[src/rtl/pulse_train_gen_pkg.sv]
`default_nettype none
// ============================================================================
// pulse_train_gen_pkg : shared FSM encoding and timer sizing helper
// Rev 1.0
// ============================================================================
package pulse_train_gen_pkg;

  localparam int C_STATE_W = 2;

  localparam logic [C_STATE_W-1:0] ST_IDLE = 2'd0;
  localparam logic [C_STATE_W-1:0] ST_HIGH = 2'd1;
  localparam logic [C_STATE_W-1:0] ST_LOW  = 2'd2;
  localparam logic [C_STATE_W-1:0] ST_DONE = 2'd3;

  // One spare bit so a phase length that is an exact power of two still fits.
  function automatic int timer_width(input int high_cyc, input int low_cyc);
    return $clog2((high_cyc > low_cyc) ? high_cyc : low_cyc) + 1;
  endfunction

endpackage
`default_nettype wire

[src/rtl/pulse_train_gen_phase_timer.sv]
`default_nettype none
// ============================================================================
// pulse_train_gen_phase_timer : loadable down-counter that saturates at zero
// Rev 1.0
// ============================================================================
module pulse_train_gen_phase_timer #(
  parameter int TIMER_W = 3
) (
  input  logic               clk,
  input  logic               rst,
  input  logic               load,
  input  logic [TIMER_W-1:0] load_value,
  output logic               zero
);

  logic [TIMER_W-1:0] value_q;
  logic [TIMER_W-1:0] value_d;

  always_comb begin
    value_d = value_q;
    if (load) begin
      value_d = load_value;
    end else if (value_q != '0) begin
      value_d = value_q - TIMER_W'(1);
    end
  end

  always_ff @(posedge clk or posedge rst) begin
    if (rst) begin
      value_q <= '0;
    end else begin
      value_q <= value_d;
    end
  end

  assign zero = (value_q == '0);

endmodule
`default_nettype wire

[src/rtl/pulse_train_gen.sv]
`default_nettype none
// ============================================================================
// pulse_train_gen : emits bursts of fixed-width pulses under start/busy/done
// Rev 1.0
// ============================================================================
module pulse_train_gen
  import pulse_train_gen_pkg::*;
#(
  parameter int CNT_W    = 3,
  parameter int HIGH_CYC = 2,
  parameter int LOW_CYC  = 3
) (
  input  logic             clk,
  input  logic             rst,
  input  logic             start,
  input  logic [CNT_W-1:0] count_in,
  input  logic             abort,
  output logic             pulse_out,
  output logic             busy,
  output logic             done,
  output logic [CNT_W-1:0] remaining
);

  localparam int TIMER_W = timer_width(HIGH_CYC, LOW_CYC);
  localparam logic [TIMER_W-1:0] C_HIGH_LOAD = TIMER_W'(HIGH_CYC - 1);
  localparam logic [TIMER_W-1:0] C_LOW_LOAD  = TIMER_W'(LOW_CYC - 1);

  if (HIGH_CYC < 1 || LOW_CYC < 1) begin : g_bad_params
    $error("pulse_train_gen: HIGH_CYC and LOW_CYC must both be >= 1");
  end

  logic [C_STATE_W-1:0] state_q, state_d;
  logic                 pulse_out_q, pulse_out_d;
  logic                 busy_q, busy_d;
  logic                 done_q, done_d;
  logic [CNT_W-1:0]     remaining_q, remaining_d;

  logic                 w_tmr_load;
  logic [TIMER_W-1:0]   w_tmr_load_value;
  logic                 w_tmr_zero;

  pulse_train_gen_phase_timer #(
    .TIMER_W (TIMER_W)
  ) u_phase_timer (
    .clk        (clk),
    .rst        (rst),
    .load       (w_tmr_load),
    .load_value (w_tmr_load_value),
    .zero       (w_tmr_zero)
  );

  always_comb begin
    state_d          = state_q;
    pulse_out_d      = 1'b0;
    busy_d           = 1'b0;
    done_d           = 1'b0;
    remaining_d      = remaining_q;
    w_tmr_load       = 1'b0;
    w_tmr_load_value = C_HIGH_LOAD;

    case (state_q)
      ST_IDLE: begin
        if (start) begin
          if (count_in != '0) begin
            state_d     = ST_HIGH;
            pulse_out_d = 1'b1;
            busy_d      = 1'b1;
            remaining_d = count_in;
            w_tmr_load  = 1'b1;
          end else begin
            state_d = ST_DONE;
            done_d  = 1'b1;
          end
        end
      end

      ST_HIGH: begin
        if (abort) begin
          state_d          = ST_IDLE;
          remaining_d      = '0;
          w_tmr_load       = 1'b1;
          w_tmr_load_value = '0;
        end else if (w_tmr_zero) begin
          state_d          = ST_LOW;
          busy_d           = 1'b1;
          w_tmr_load       = 1'b1;
          w_tmr_load_value = C_LOW_LOAD;
          if (remaining_q != '0) begin
            remaining_d = remaining_q - CNT_W'(1);
          end
        end else begin
          pulse_out_d = 1'b1;
          busy_d      = 1'b1;
        end
      end

      ST_LOW: begin
        if (abort) begin
          state_d          = ST_IDLE;
          remaining_d      = '0;
          w_tmr_load       = 1'b1;
          w_tmr_load_value = '0;
        end else if (w_tmr_zero) begin
          // The trailing low phase of the last pulse is complete here too.
          if (remaining_q != '0) begin
            state_d     = ST_HIGH;
            pulse_out_d = 1'b1;
            busy_d      = 1'b1;
            w_tmr_load  = 1'b1;
          end else begin
            state_d = ST_DONE;
            done_d  = 1'b1;
          end
        end else begin
          busy_d = 1'b1;
        end
      end

      default: begin
        state_d = ST_IDLE;
      end
    endcase
  end

  always_ff @(posedge clk or posedge rst) begin
    if (rst) begin
      state_q     <= ST_IDLE;
      pulse_out_q <= 1'b0;
      busy_q      <= 1'b0;
      done_q      <= 1'b0;
      remaining_q <= '0;
    end else begin
      state_q     <= state_d;
      pulse_out_q <= pulse_out_d;
      busy_q      <= busy_d;
      done_q      <= done_d;
      remaining_q <= remaining_d;
    end
  end

  assign pulse_out = pulse_out_q;
  assign busy      = busy_q;
  assign done      = done_q;
  assign remaining = remaining_q;

endmodule
`default_nettype wire
[config.mk]
export PLATFORM = ihp-sg13g2
export DESIGN_NAME = pulse_train_gen
export DESIGN_NICKNAME = d
export VERILOG_FILES = /design/src/rtl/pulse_train_gen_pkg.sv /design/src/rtl/pulse_train_gen_phase_timer.sv /design/src/rtl/pulse_train_gen.sv
export SDC_FILE = /design/constraint.sdc
export NUM_CORES = 1
export LEC_CHECK = 0
export BUFFER_PORTS_ARGS = -buffer_cell sg13g2_buf_4
export CAP_MARGIN = 5
export CORE_AREA = 18 18 81 84
export DETAILED_ROUTE_END_ITERATION = 6
export DIE_AREA = 0 0 99 102
export MAX_ROUTING_LAYER = Metal4
export REMOVE_ABC_BUFFERS = 1
export SLEW_MARGIN = 20
export SYNTH_ARGS = -nofsm -noshare
export SYNTH_HDL_FRONTEND = slang
export SYNTH_SLANG_ARGS = --single-unit
export TNS_END_PERCENT = 5
[constraint.sdc]
create_clock -name clk -period 1.55 [get_ports clk]
set_clock_uncertainty 0.05 [all_clocks]
set_input_delay 0.31 -clock clk [delete_from_list [all_inputs] [get_ports clk]]
set_output_delay 0.31 -clock clk [all_outputs]
set_load 0.01 [all_outputs]
After elaboration in Yosys (flattened, before gate mapping)
Cells that the tools add are included.

operators by class
  add/subtract/negate cells = 2
  eq/ne operators = 8
  mux-type cells = 43
  reduce and logical (&&, ||, !) cells = 9

operators with widths
  operator               number
  $mux W3                8
  $mux W1                19
  $mux W2                9
  $reduce_bool A3 Y1     4
  $pmux W1 S3            3
  $pmux W3 S3            1
  $ne A2 B2 Y1 const B   3
  $ne A3 B2 Y1 const B   2
  $pmux W2 S3            1
  $reduce_and A6 Y1      1
  $sub A3 B1 Y3 const B  2
  $pmux W2 S2            1
  $logic_not A3 Y1       1
  $ne A3 B3 Y1 const B   1
  $reduce_and A3 Y1      1
  $eq A2 B1 Y1 const B   1
  $eq A2 B2 Y1 const B   1
  $logic_not A2 Y1       1
  $pmux W1 S2            1
  $reduce_bool A2 Y1     1

word-level totals
  register bits after elaboration = 11
  bits of input ports = 7
  output and inout bits = 6
  logic and storage cells = 68

Depth between registers and ports, before layout
Gate-level depths: netlist of the first run.

  depth after elaboration = 6
  depth in mapped cells = 6
  depth with buffers taken out = 5

Cells and area by module
Synthesis of the first run repeated with hierarchy kept, for this count alone.

unflattened totals
  cells, all modules = 86
  area, all modules = 1326.1 µm²

modules (own cells, without submodules)
  module                       instances  cells an instance  area each (µm²)  sequential area each (µm²)
  pulse_train_gen              1          70                 1055.8           391.9
  pulse_train_gen_phase_timer  1          16                 270.3            147.0

Worst setup path before layout of the first run
No wires, ideal clock.

  kind = register -> register
  start = register u_phase_timer.value_q[0]
  end = register remaining_q[1] (netlist: remaining[1])
  library setup time = 0.124 ns
  arrival = 0.850 ns
  data required time = 1.376 ns
  slack = 0.526 ns
  stages on the path, launching flop included = 7
  path buffers = 1
  period minus slack after synthesis = 1.024 ns
  cells stage by stage = dfrbpq_1 > or3_1 > buf_4 > o21ai_1 > nand3_1 > o21ai_1 > o21ai_1

on the way
  cells in the longest elaborated chain, start to end = 3

RTL lines
  element                      line                               text
  start, declared              pulse_train_gen_phase_timer.sv:16  logic [TIMER_W-1:0] value_q;
  start signal, assigned       pulse_train_gen_phase_timer.sv:32  value_q <= value_d;
  $logic_not A3 Y1             pulse_train_gen_phase_timer.sv:36  assign zero = (value_q == '0);
  $ne A3 B2 Y1 (no line)       n/a
  $reduce_and A6 Y1 (no line)  n/a
  end signal, assigned         pulse_train_gen.sv:137             remaining_q <= remaining_d;
  end, declared                pulse_train_gen.sv:36              logic [CNT_W-1:0] remaining_q, remaining_d;

Every way passes these cells.
A chain may end at the register's enable or synchronous reset.

Worst setup path after layout of the first run
  start = register u_phase_timer.value_q[0]
  end = register remaining_q[0] (netlist: remaining[0])

Same word-level chain as after synthesis.

==> results.toml, run 1 <==
[sta]
max_clock_freq_ghz = 0.8662
min_period_over_period = 0.7448
finalSetupViolCount = 0
max_slew_margin = 0.9008
rsz0062_at_grt = "no"
finalSetupTns_ns = 0
min_period_ns = 1.154
tightestPinTransition_ns = 0.2486
finalMaxSlewViolations = 0
hold_viol_final = 0
drv_fanout = 0

[yosys]
syn_area_sq_um = 1123
syn_inst = 75
syn_avg_cell_area_sq_um = 14.97
ys_seq_area_frac = 0.4799
synth-seq-cells = 11
synthDistinctLibCells = 20
yosysWarnings = 1

[flow_run]
max_cap_violations = 0

[die]
core_sq_um = 4010
die-area_sq_um = 10100
row_count = 17
die-width_um = 99
taps = 0
pin_count = 13
die_height_um = 102
initial_utilization = 0.2801

[power]
peakVddDrop_mv = 2.270
p_per_area_nw_per_um2 = 862.6
leakagePower_nw = 171.6

[clock_network]
tritoncts = "built"
clk_latency_ns = 0.16
cts_setup_buffers = 0
clk_pin_slew_ns = 0.06
clk_path_buf_depth = 2
cts_max_level = 1
cts.repair.resized = 0
cts.sinks = 11
numCtsBuffers = 3
ctsRootBufferMaster = "buf_2"
holdBufCountCts = 0

[routing]
ant_nets = 0
drt_iter0_markers = 45
via_per_inst = 6.396
drt_wl_total_um = 1966
vias = 582
firstDrtPassIters = 4
drc = 0
wl_per_cell_um = 21.60

[finish]
final-instance-count-excl-fill = 91
final_cell_area_sq_um = 1323
num_antenna_cells = 0
drive_gt1_frac = 0.1868
finalNetCount = 99
area_growth_pct = 17.77

[min_path]
hold_start = "u_phase_timer.value_q[2]$_DFFE_PP0P_"
hold_class = "reg -> reg"

[critical_path]
arrival_ns = 1.15
path_class = "reg -> reg"
cp.required_ns = 1.55
worstReg2RegStart = "u_phase_timer.value_q[0]$_DFFE_PP0P_"
end_kind = "register"
start_kind = "register"
startpoint = "u_phase_timer.value_q[0]$_DFFE_PP0P_"
crit_fanout = 7

[place]
io_buffers = 12
placed_cell_area_sq_um = 1290
placed_cells_incl_taps = 87
dp_hpwl_um = 1577
place.gp.congestion = 0.6035

[global_route]
grt_pass1_wl_um = 3232
grt_max_degree = 9
grt_usage = 0.03974
antenna_found_initial = 0
grt-ovfl-total = 0
grt_pass1_vias = 551

[outcome]
status = "completed"
## final cells by class
type | instances | area [sq um]
Fill cell | 277 | 2687
Sequential cell | 11 | 538.9
Multi-Input combinational cell | 57 | 537.1
Timing Repair Buffer | 13 | 181.4
Inverter | 6 | 32.66
Clock buffer | 3 | 27.22
Clock inverter | 1 | 5.443
## Yosys cell counts, drive strengths merged
cell type	count	area share
o21ai	15	0.12
dfrbpq	11	0.48
a22oi	7	0.068
inv	6	0.029
nor2	6	0.039
nand2	5	0.032
nor2b	5	0.040
a21oi	4	0.032
and2	4	0.032
nand3	2	0.016
nor3	2	0.023
a221oi	1	0.013
and3	1	0.011
buf	1	0.013
nand2b	1	0.0081
nand3b	1	0.011
nor4	1	0.0097
or2	1	0.0097
or3	1	0.011
## sequential cells by signal (all words and copies together) (netlist names)
| signal | cells |
|---|---|
| busy | 1 |
| done | 1 |
| pulse_out | 1 |
| remaining | 3 |
| state_q | 2 |
| u_phase_timer.value_q | 3 |
## cells by family after synthesis
logic type             after synthesis  share of synthesized area
AND/OR/NAND/NOR                     30                     0.2440
AO/OA/AOI/OAI                       27                     0.2341
flip-flops                          11                     0.4799
buffers and inverters                7                    0.04201
## layer usage
metal / global-route usage / up-vias / wire, um
Metal4: 0 / 0 / 8
Metal5: - / - / 0
Metal1: - / 308 / -
Metal2: 0.07522 / 270 / 1032
Metal3: 0.04311 / 4 / 924
## critical path: stages, from the launching register on
cell	delay [ns]
dfrbpq_1	0.21
or3_1	0.24
o21ai_1	0.12
nand3_1	0.22
a221oi_1	0.15
a21oi_1	0.06
## metrics by stage
step | total power, mW | util | hold slack (ns) | setup WS [ns]
after floorplan | 0.8898 | - | 0.2289 | 0.5267
after global placement | 1.049 | 0.3217 | 0.2462 | 0.4003
after detailed placement | 1.052 | 0.3217 | 0.2491 | 0.3667
after CTS | 1.147 | 0.3299 | 0.2680 | 0.3928
after global routing | 1.219 | 0.3299 | 0.2553 | 0.2949
final | 1.141 | 0.3299 | 0.2639 | 0.3956
## cell usage in the layout (no fill, tap or decap)
master    count
nand2b_1      1
nor3_1        1
nand3_1       2
nand3b_1      1
nor2b_1       5
and2_1        4
buf_1         1
nand2_1       5
a22oi_1       7
nor2_1        6
buf_2         3
o21ai_1      15
inv_1         7
or2_2         1
nor4_1        1
a221oi_1      1
nor3_2        1
or3_1         1
a21oi_1       4
dfrbpq_1     11
and3_1        1
buf_4        12
## path summary, 6_finish.rpt
path	endpoint	slack, ns	cells after the start
setup / recovery	remaining[0]$_DFFE_PP0P_	0.40	5
hold / removal	u_phase_timer.value_q[2]$_DFFE_PP0P_	0.26	1
setup reg to reg	remaining[0]$_DFFE_PP0P_	0.40	5
hold reg to reg	u_phase_timer.value_q[2]$_DFFE_PP0P_	0.26	1
max in group asynchronous	state_q[0]$_DFFE_PP0P_	0.81	3
min in group asynchronous	remaining[0]$_DFFE_PP0P_	0.36	2
## report_power, final
group	switching (mW)	internal, mW	total [mW]
Sequential	0.0722	0.536	0.608
Clock	0.0534	0.0405	0.0940
Combinational	0.238	0.201	0.439
Total	0.364	0.777	1.14
No activity file was read; power rests on OpenSTA's default activity.
==> run 2, diff against run 1 <==
ABC_AREA = 1   (was unset)
clock period = 1 ns   (was 1.55 ns; I/O delays follow)
==> results.toml, run 2 <==
[yosys]
yosysWarnings = 1
ys_seq_area_frac = 0.4063
synthDistinctLibCells = 17
synth_ff_type = "dfrbpq_1"
synth_area_leader_cell = "dfrbpq_1"
ys_top_cells_by_area = "dfrbpq_1 41%, nand2_1 10%, nand2_2 9.8%, nand3_1 6.8%, o21ai_1 6.2%"
syn_inst = 104
synth_top_area_share = 0.4063
syn_avg_cell_area_sq_um = 12.75
yosysMostFrequentCell = "nand2_1"
synth_top_cells_by_count = "19 x nand2_1, 14 x inv_1, 12 x nand2_2"
synth-seq-cells = 11
syn_area_sq_um = 1326

[critical_path]
arrival_ns = 0.92
cp.required_ns = 0.99
rrSetupSlack_ns = 0.07
start_kind = "register"
end_kind = "register"
path_class = "reg -> reg"
crit_fanout = 6
reg2regPathDepth = 8
worstReg2RegStart = "state_q[1]$_DFFE_PP0P_"
endpoint = "remaining[0]$_DFFE_PP0P_"
critical_path.reg2reg.endpoint = "remaining[0]$_DFFE_PP0P_"
startpoint = "state_q[1]$_DFFE_PP0P_"

[sta]
min_period_ns = 0.9272
min_period_over_period = 0.9272
max_clock_freq_ghz = 1.078
max_slew_margin = 0.9192
tightestPinTransition_ns = 0.2027
drv_fanout = 0
hold_viol_final = 0
setup_ws_ns = 0.07277
finalMaxSlewViolations = 0
finalSetupTns_ns = 0
whs_ns = 0.1993
finalSetupViolCount = 0

[place]
io_buffers = 12
place_ws_ns = 0.01487
dp_hpwl_um = 1848
place.gp.congestion = 0.5947
placed_cells_incl_taps = 126

[routing]
drc = 0
firstDrtPassIters = 3
route.metal4.wl_um = 21
dr_wl_metal3_um = 866
wl_per_cell_um = 16.21
top_layer = "Metal4"
wl_metal2_um = 1251
via_per_inst = 5.015
ant_nets = 0
drt_iter0_markers = 46
drt_wl_total_um = 2140
vias = 662

[global_route]
grt-ovfl-total = 0
grt_usage = 0.04521
grt_pass1_wl_um = 3787
grt_max_degree = 9
grt_pass1_vias = 694
antenna_found_initial = 0

[die]
core_sq_um = 4010
pin_count = 13
taps = 0
die_height_um = 102
die-width_um = 99
row_count = 17
initial_utilization = 0.3308
die-area_sq_um = 10100

[clock_network]
cts.sinks = 11
numCtsBuffers = 3
clk_pin_slew_ns = 0.06
cts_max_level = 1
ctsRootBufferMaster = "buf_2"
tritoncts = "built"
clk_latency_ns = 0.16
clk_path_buf_depth = 2

[power]
peakVddDrop_mv = 8.938
p_per_area_nw_per_um2 = 1295
leakagePower_nw = 156.5

[finish]
finalNetCount = 140
num_antenna_cells = 0
regArea_sq_um = 542.5
final_cell_mix = "18 x nand2_1, 15 x inv_1, 13 x nand2_2"
final_util = 0.4136
fillers = 260
drive_gt1_frac = 0.3485
area_growth_pct = 25.03
final_common_cell = "nand2_1"
multi_input_area_sq_um = 694.9
final-instance-count-excl-fill = 132

[flow_run]
max_cap_violations = 0

[min_path]
hold_class = "in -> reg"

[outcome]
status = "completed"
[run 2: worst max-delay path: stages, from the launching register on]
cell and delay, ns:
dfrbpq_2 0.23, nor2_2 0.09, inv_2 0.04, nand2_2 0.05
buf_1 0.10, nand2_1 0.06, o21ai_1 0.05, nand3_1 0.09
nand2_1 0.04
[run 2: per-layer routing]
metal   global-route usage  vias up
Metal3             0.04980        4
Metal5                   -        -
Metal1                   -      392
Metal2             0.08463      266
Metal4                   0        0
[run 2: how the worst min path moves through the flow]
stage	start	end	slack, ns	cells past startpoint
finish	start	done$_DFF_PP0_	0.20	3
global route	start	done$_DFF_PP0_	0.20	3
CTS	start	done$_DFF_PP0_	0.20	3
detailed placement	u_phase_timer.value_q[2]$_DFFE_PP0P_	u_phase_timer.value_q[2]$_DFFE_PP0P_	0.24	2
global placement	u_phase_timer.value_q[2]$_DFFE_PP0P_	u_phase_timer.value_q[2]$_DFFE_PP0P_	0.23	2
floorplan	u_phase_timer.value_q[2]$_DFFE_PP0P_	u_phase_timer.value_q[2]$_DFFE_PP0P_	0.22	2
[run 2: metrics by stage]
stage               area [sq um]  total power, mW
finish                      1658            2.148
floorplan                   1326            1.613
CTS                         1626            2.115
global placement            1591            1.959
detailed placement          1591            1.969
global route                1658            2.326
[run 2: cell type report]
class,instances,share of cell area
inverter,18,0.06565
timing repair buffer,24,0.1685
sequential,11,0.3271
clock buffer,3,0.01641
clock inverter,1,0.003282
multi-input combinational,75,0.4190
[run 2: timing repair]
item	in CTS	in global routing
setup endpoints to repair	1	7
hold buffers	0	0
endpoints found under the hold margin	0	0
gates resized for setup	1	5
pin swaps	0	2
setup buffers	0	2
[run 2: cell families (layout without fill, tap and decap cells)]
logic type / Yosys count / count (layout) / synth area share
flip-flops: 11 / 11 / 0.4063
buffers and inverters: 18 / 46 / 0.08208
AO/OA/AOI/OAI: 12 / 12 / 0.08208
AND/OR/NAND/NOR: 63 / 63 / 0.4295
[run 2: report_power, final]
| group | total (mW) | switching [mW] | internal [mW] |
|---|---|---|---|
| clock | 0.145 | 0.0818 | 0.0627 |
| sequential | 0.965 | 0.107 | 0.857 |
| combinational | 1.04 | 0.578 | 0.460 |
| total | 2.15 | 0.767 | 1.38 |
==> run 3, diff against run 2 <==
PLACE_DENSITY_LB_ADDON = 0.08   (was unset)
SLEW_MARGIN = 40   (was 20)
==> results.toml, run 3 (synthesis gave the netlist of run 2 again) <==
[outcome]
status = "completed"

[critical_path]
path_delay_family = "simple AND/OR/NAND/NOR gates"
path_cells = "nor2_2 > nand2_2 > a21oi_2 > nand3_1 > nand2_1 > nand2_2"
crit_top_cell = "nand2_2"
max_stage_delay_ns = 0.21
start_kind = "register"
crit_fanout = 6
rrSetupSlack_ns = 0.07
end_kind = "register"
cp.required_ns = 1.01
critPathBufInv = 0
critPathSlowestCell = "dfrbpq_2"
arrival_ns = 0.94
path_class = "reg -> reg"

[place]
io_buffers = 12
place_ws_ns = 0.007155
place.gp.congestion = 0.6044
dp_hpwl_um = 1895
placed_cell_area_sq_um = 1606
placed_cells_incl_taps = 126

[clock_network]
numCtsBuffers = 3
ctsRootBufferMaster = "buf_2"
clk_pin_slew_ns = 0.07
tritoncts = "built"
cts_max_level = 1
clk_latency_ns = 0.17
cts.sinks = 11
clk_path_buf_depth = 2
holdBufCountCts = 0

[routing]
firstDrtPassIters = 4
drt_wl_total_um = 2322
drc = 0
via_per_inst = 5.088
vias = 697
drt_iter0_markers = 26
ant_nets = 0
wl_per_cell_um = 16.95

[sta]
finalSetupViolCount = 0
min_period_over_period = 0.9346
tightestPinTransition_ns = 0.2007
rsz0062_at_grt = "no"
min_period_ns = 0.9346
drv_fanout = 0
whs_ns = 0.1778
finalMaxSlewViolations = 0
setup_ws_ns = 0.06539
max_slew_margin = 0.9200
max_clock_freq_ghz = 1.070
hold_viol_final = 0
finalSetupTns_ns = 0

[finish]
final-instance-count-excl-fill = 137
final_cell_mix = "18 x nand2_1, 15 x buf_1, 14 x inv_1"
finalNetCount = 145
final_util = 0.4271
area_growth_pct = 29.14
drive_gt1_frac = 0.3504
final_common_cell = "nand2_1"
fillers = 279
num_antenna_cells = 0
final_cell_area_sq_um = 1713

[power]
peakVddDrop_mv = 6.668
p_per_area_nw_per_um2 = 1300
leakagePower_nw = 148.9
p_total_mw = 2.227

[global_route]
grt_max_degree = 9
grt_pass1_wl_um = 3837
grt_pass1_vias = 721
grt_usage = 0.04838
antenna_found_initial = 0
grt-ovfl-total = 0

[flow_run]
max_cap_violations = 0

[min_path]
hold_class = "in -> reg"

[die]
core_sq_um = 4010
taps = 0
pin_count = 13
die-area_sq_um = 10100
initial_utilization = 0.3308
die-width_um = 99
die_height_um = 102
row_count = 17
==> run 3: changes by cell type in the layout (fill, tap and decap cells not counted) <==
cell / delta
buf_1: +5
buf_2: -1
buf_8: +1
dfrbpq_1: -1
dfrbpq_2: +1
inv_1: -1
inv_2: +1
==> run 3: layout make-up <==
| cell class | count | area [sq um] | share of cell area |
|---|---|---|---|
| clock buffer | 3 | 27.22 | 0.01589 |
| inverter | 18 | 110.7 | 0.06462 |
| clock inverter | 1 | 5.443 | 0.003178 |
| timing repair buffer | 29 | 330.2 | 0.1928 |
| multi-input combinational | 75 | 694.9 | 0.4057 |
| sequential | 11 | 544.3 | 0.3178 |
==> run 3: worst min-delay path: stages <==
cell and delay [ns]:
buf_4 0.06, inv_1 0.05, o21ai_1 0.07
==> run 3: per-layer routing <==
layer,up-vias,wire [um],track usage
Metal1,402,-,-
Metal2,285,1249,0.08745
Metal3,10,1028,0.05574
Metal4,0,45,0
Metal5,-,0,-
==> run 3: path summary, 6_finish.rpt <==
kind | startpoint | endpoint | cells after the start
setup reg to reg | u_phase_timer.value_q[0]$_DFFE_PP0P_ | remaining[2]$_DFFE_PP0P_ | 6
setup / recovery | u_phase_timer.value_q[0]$_DFFE_PP0P_ | remaining[2]$_DFFE_PP0P_ | 6
hold / removal | start | done$_DFF_PP0_ | 3
max in group asynchronous | rst | pulse_out$_DFF_PP0_ | 3
hold reg to reg | u_phase_timer.value_q[2]$_DFFE_PP0P_ | u_phase_timer.value_q[2]$_DFFE_PP0P_ | 2
min in group asynchronous | rst | remaining[1]$_DFFE_PP0P_ | 2
==> run 3: report_power, final <==
| part | switching [mW] | total (mW) | internal [mW] |
|---|---|---|---|
| clock network | 0.0958 | 0.159 | 0.0631 |
| registers | 0.104 | 0.964 | 0.860 |
| logic | 0.606 | 1.10 | 0.498 |
==> run 3: repair_timing <==
item | 4_1_cts | 5_1_grt
setup endpoints to repair | 3 | 7
pin swaps | 0 | 5
resized for setup | 1 | 7
setup buffers | 0 | 7
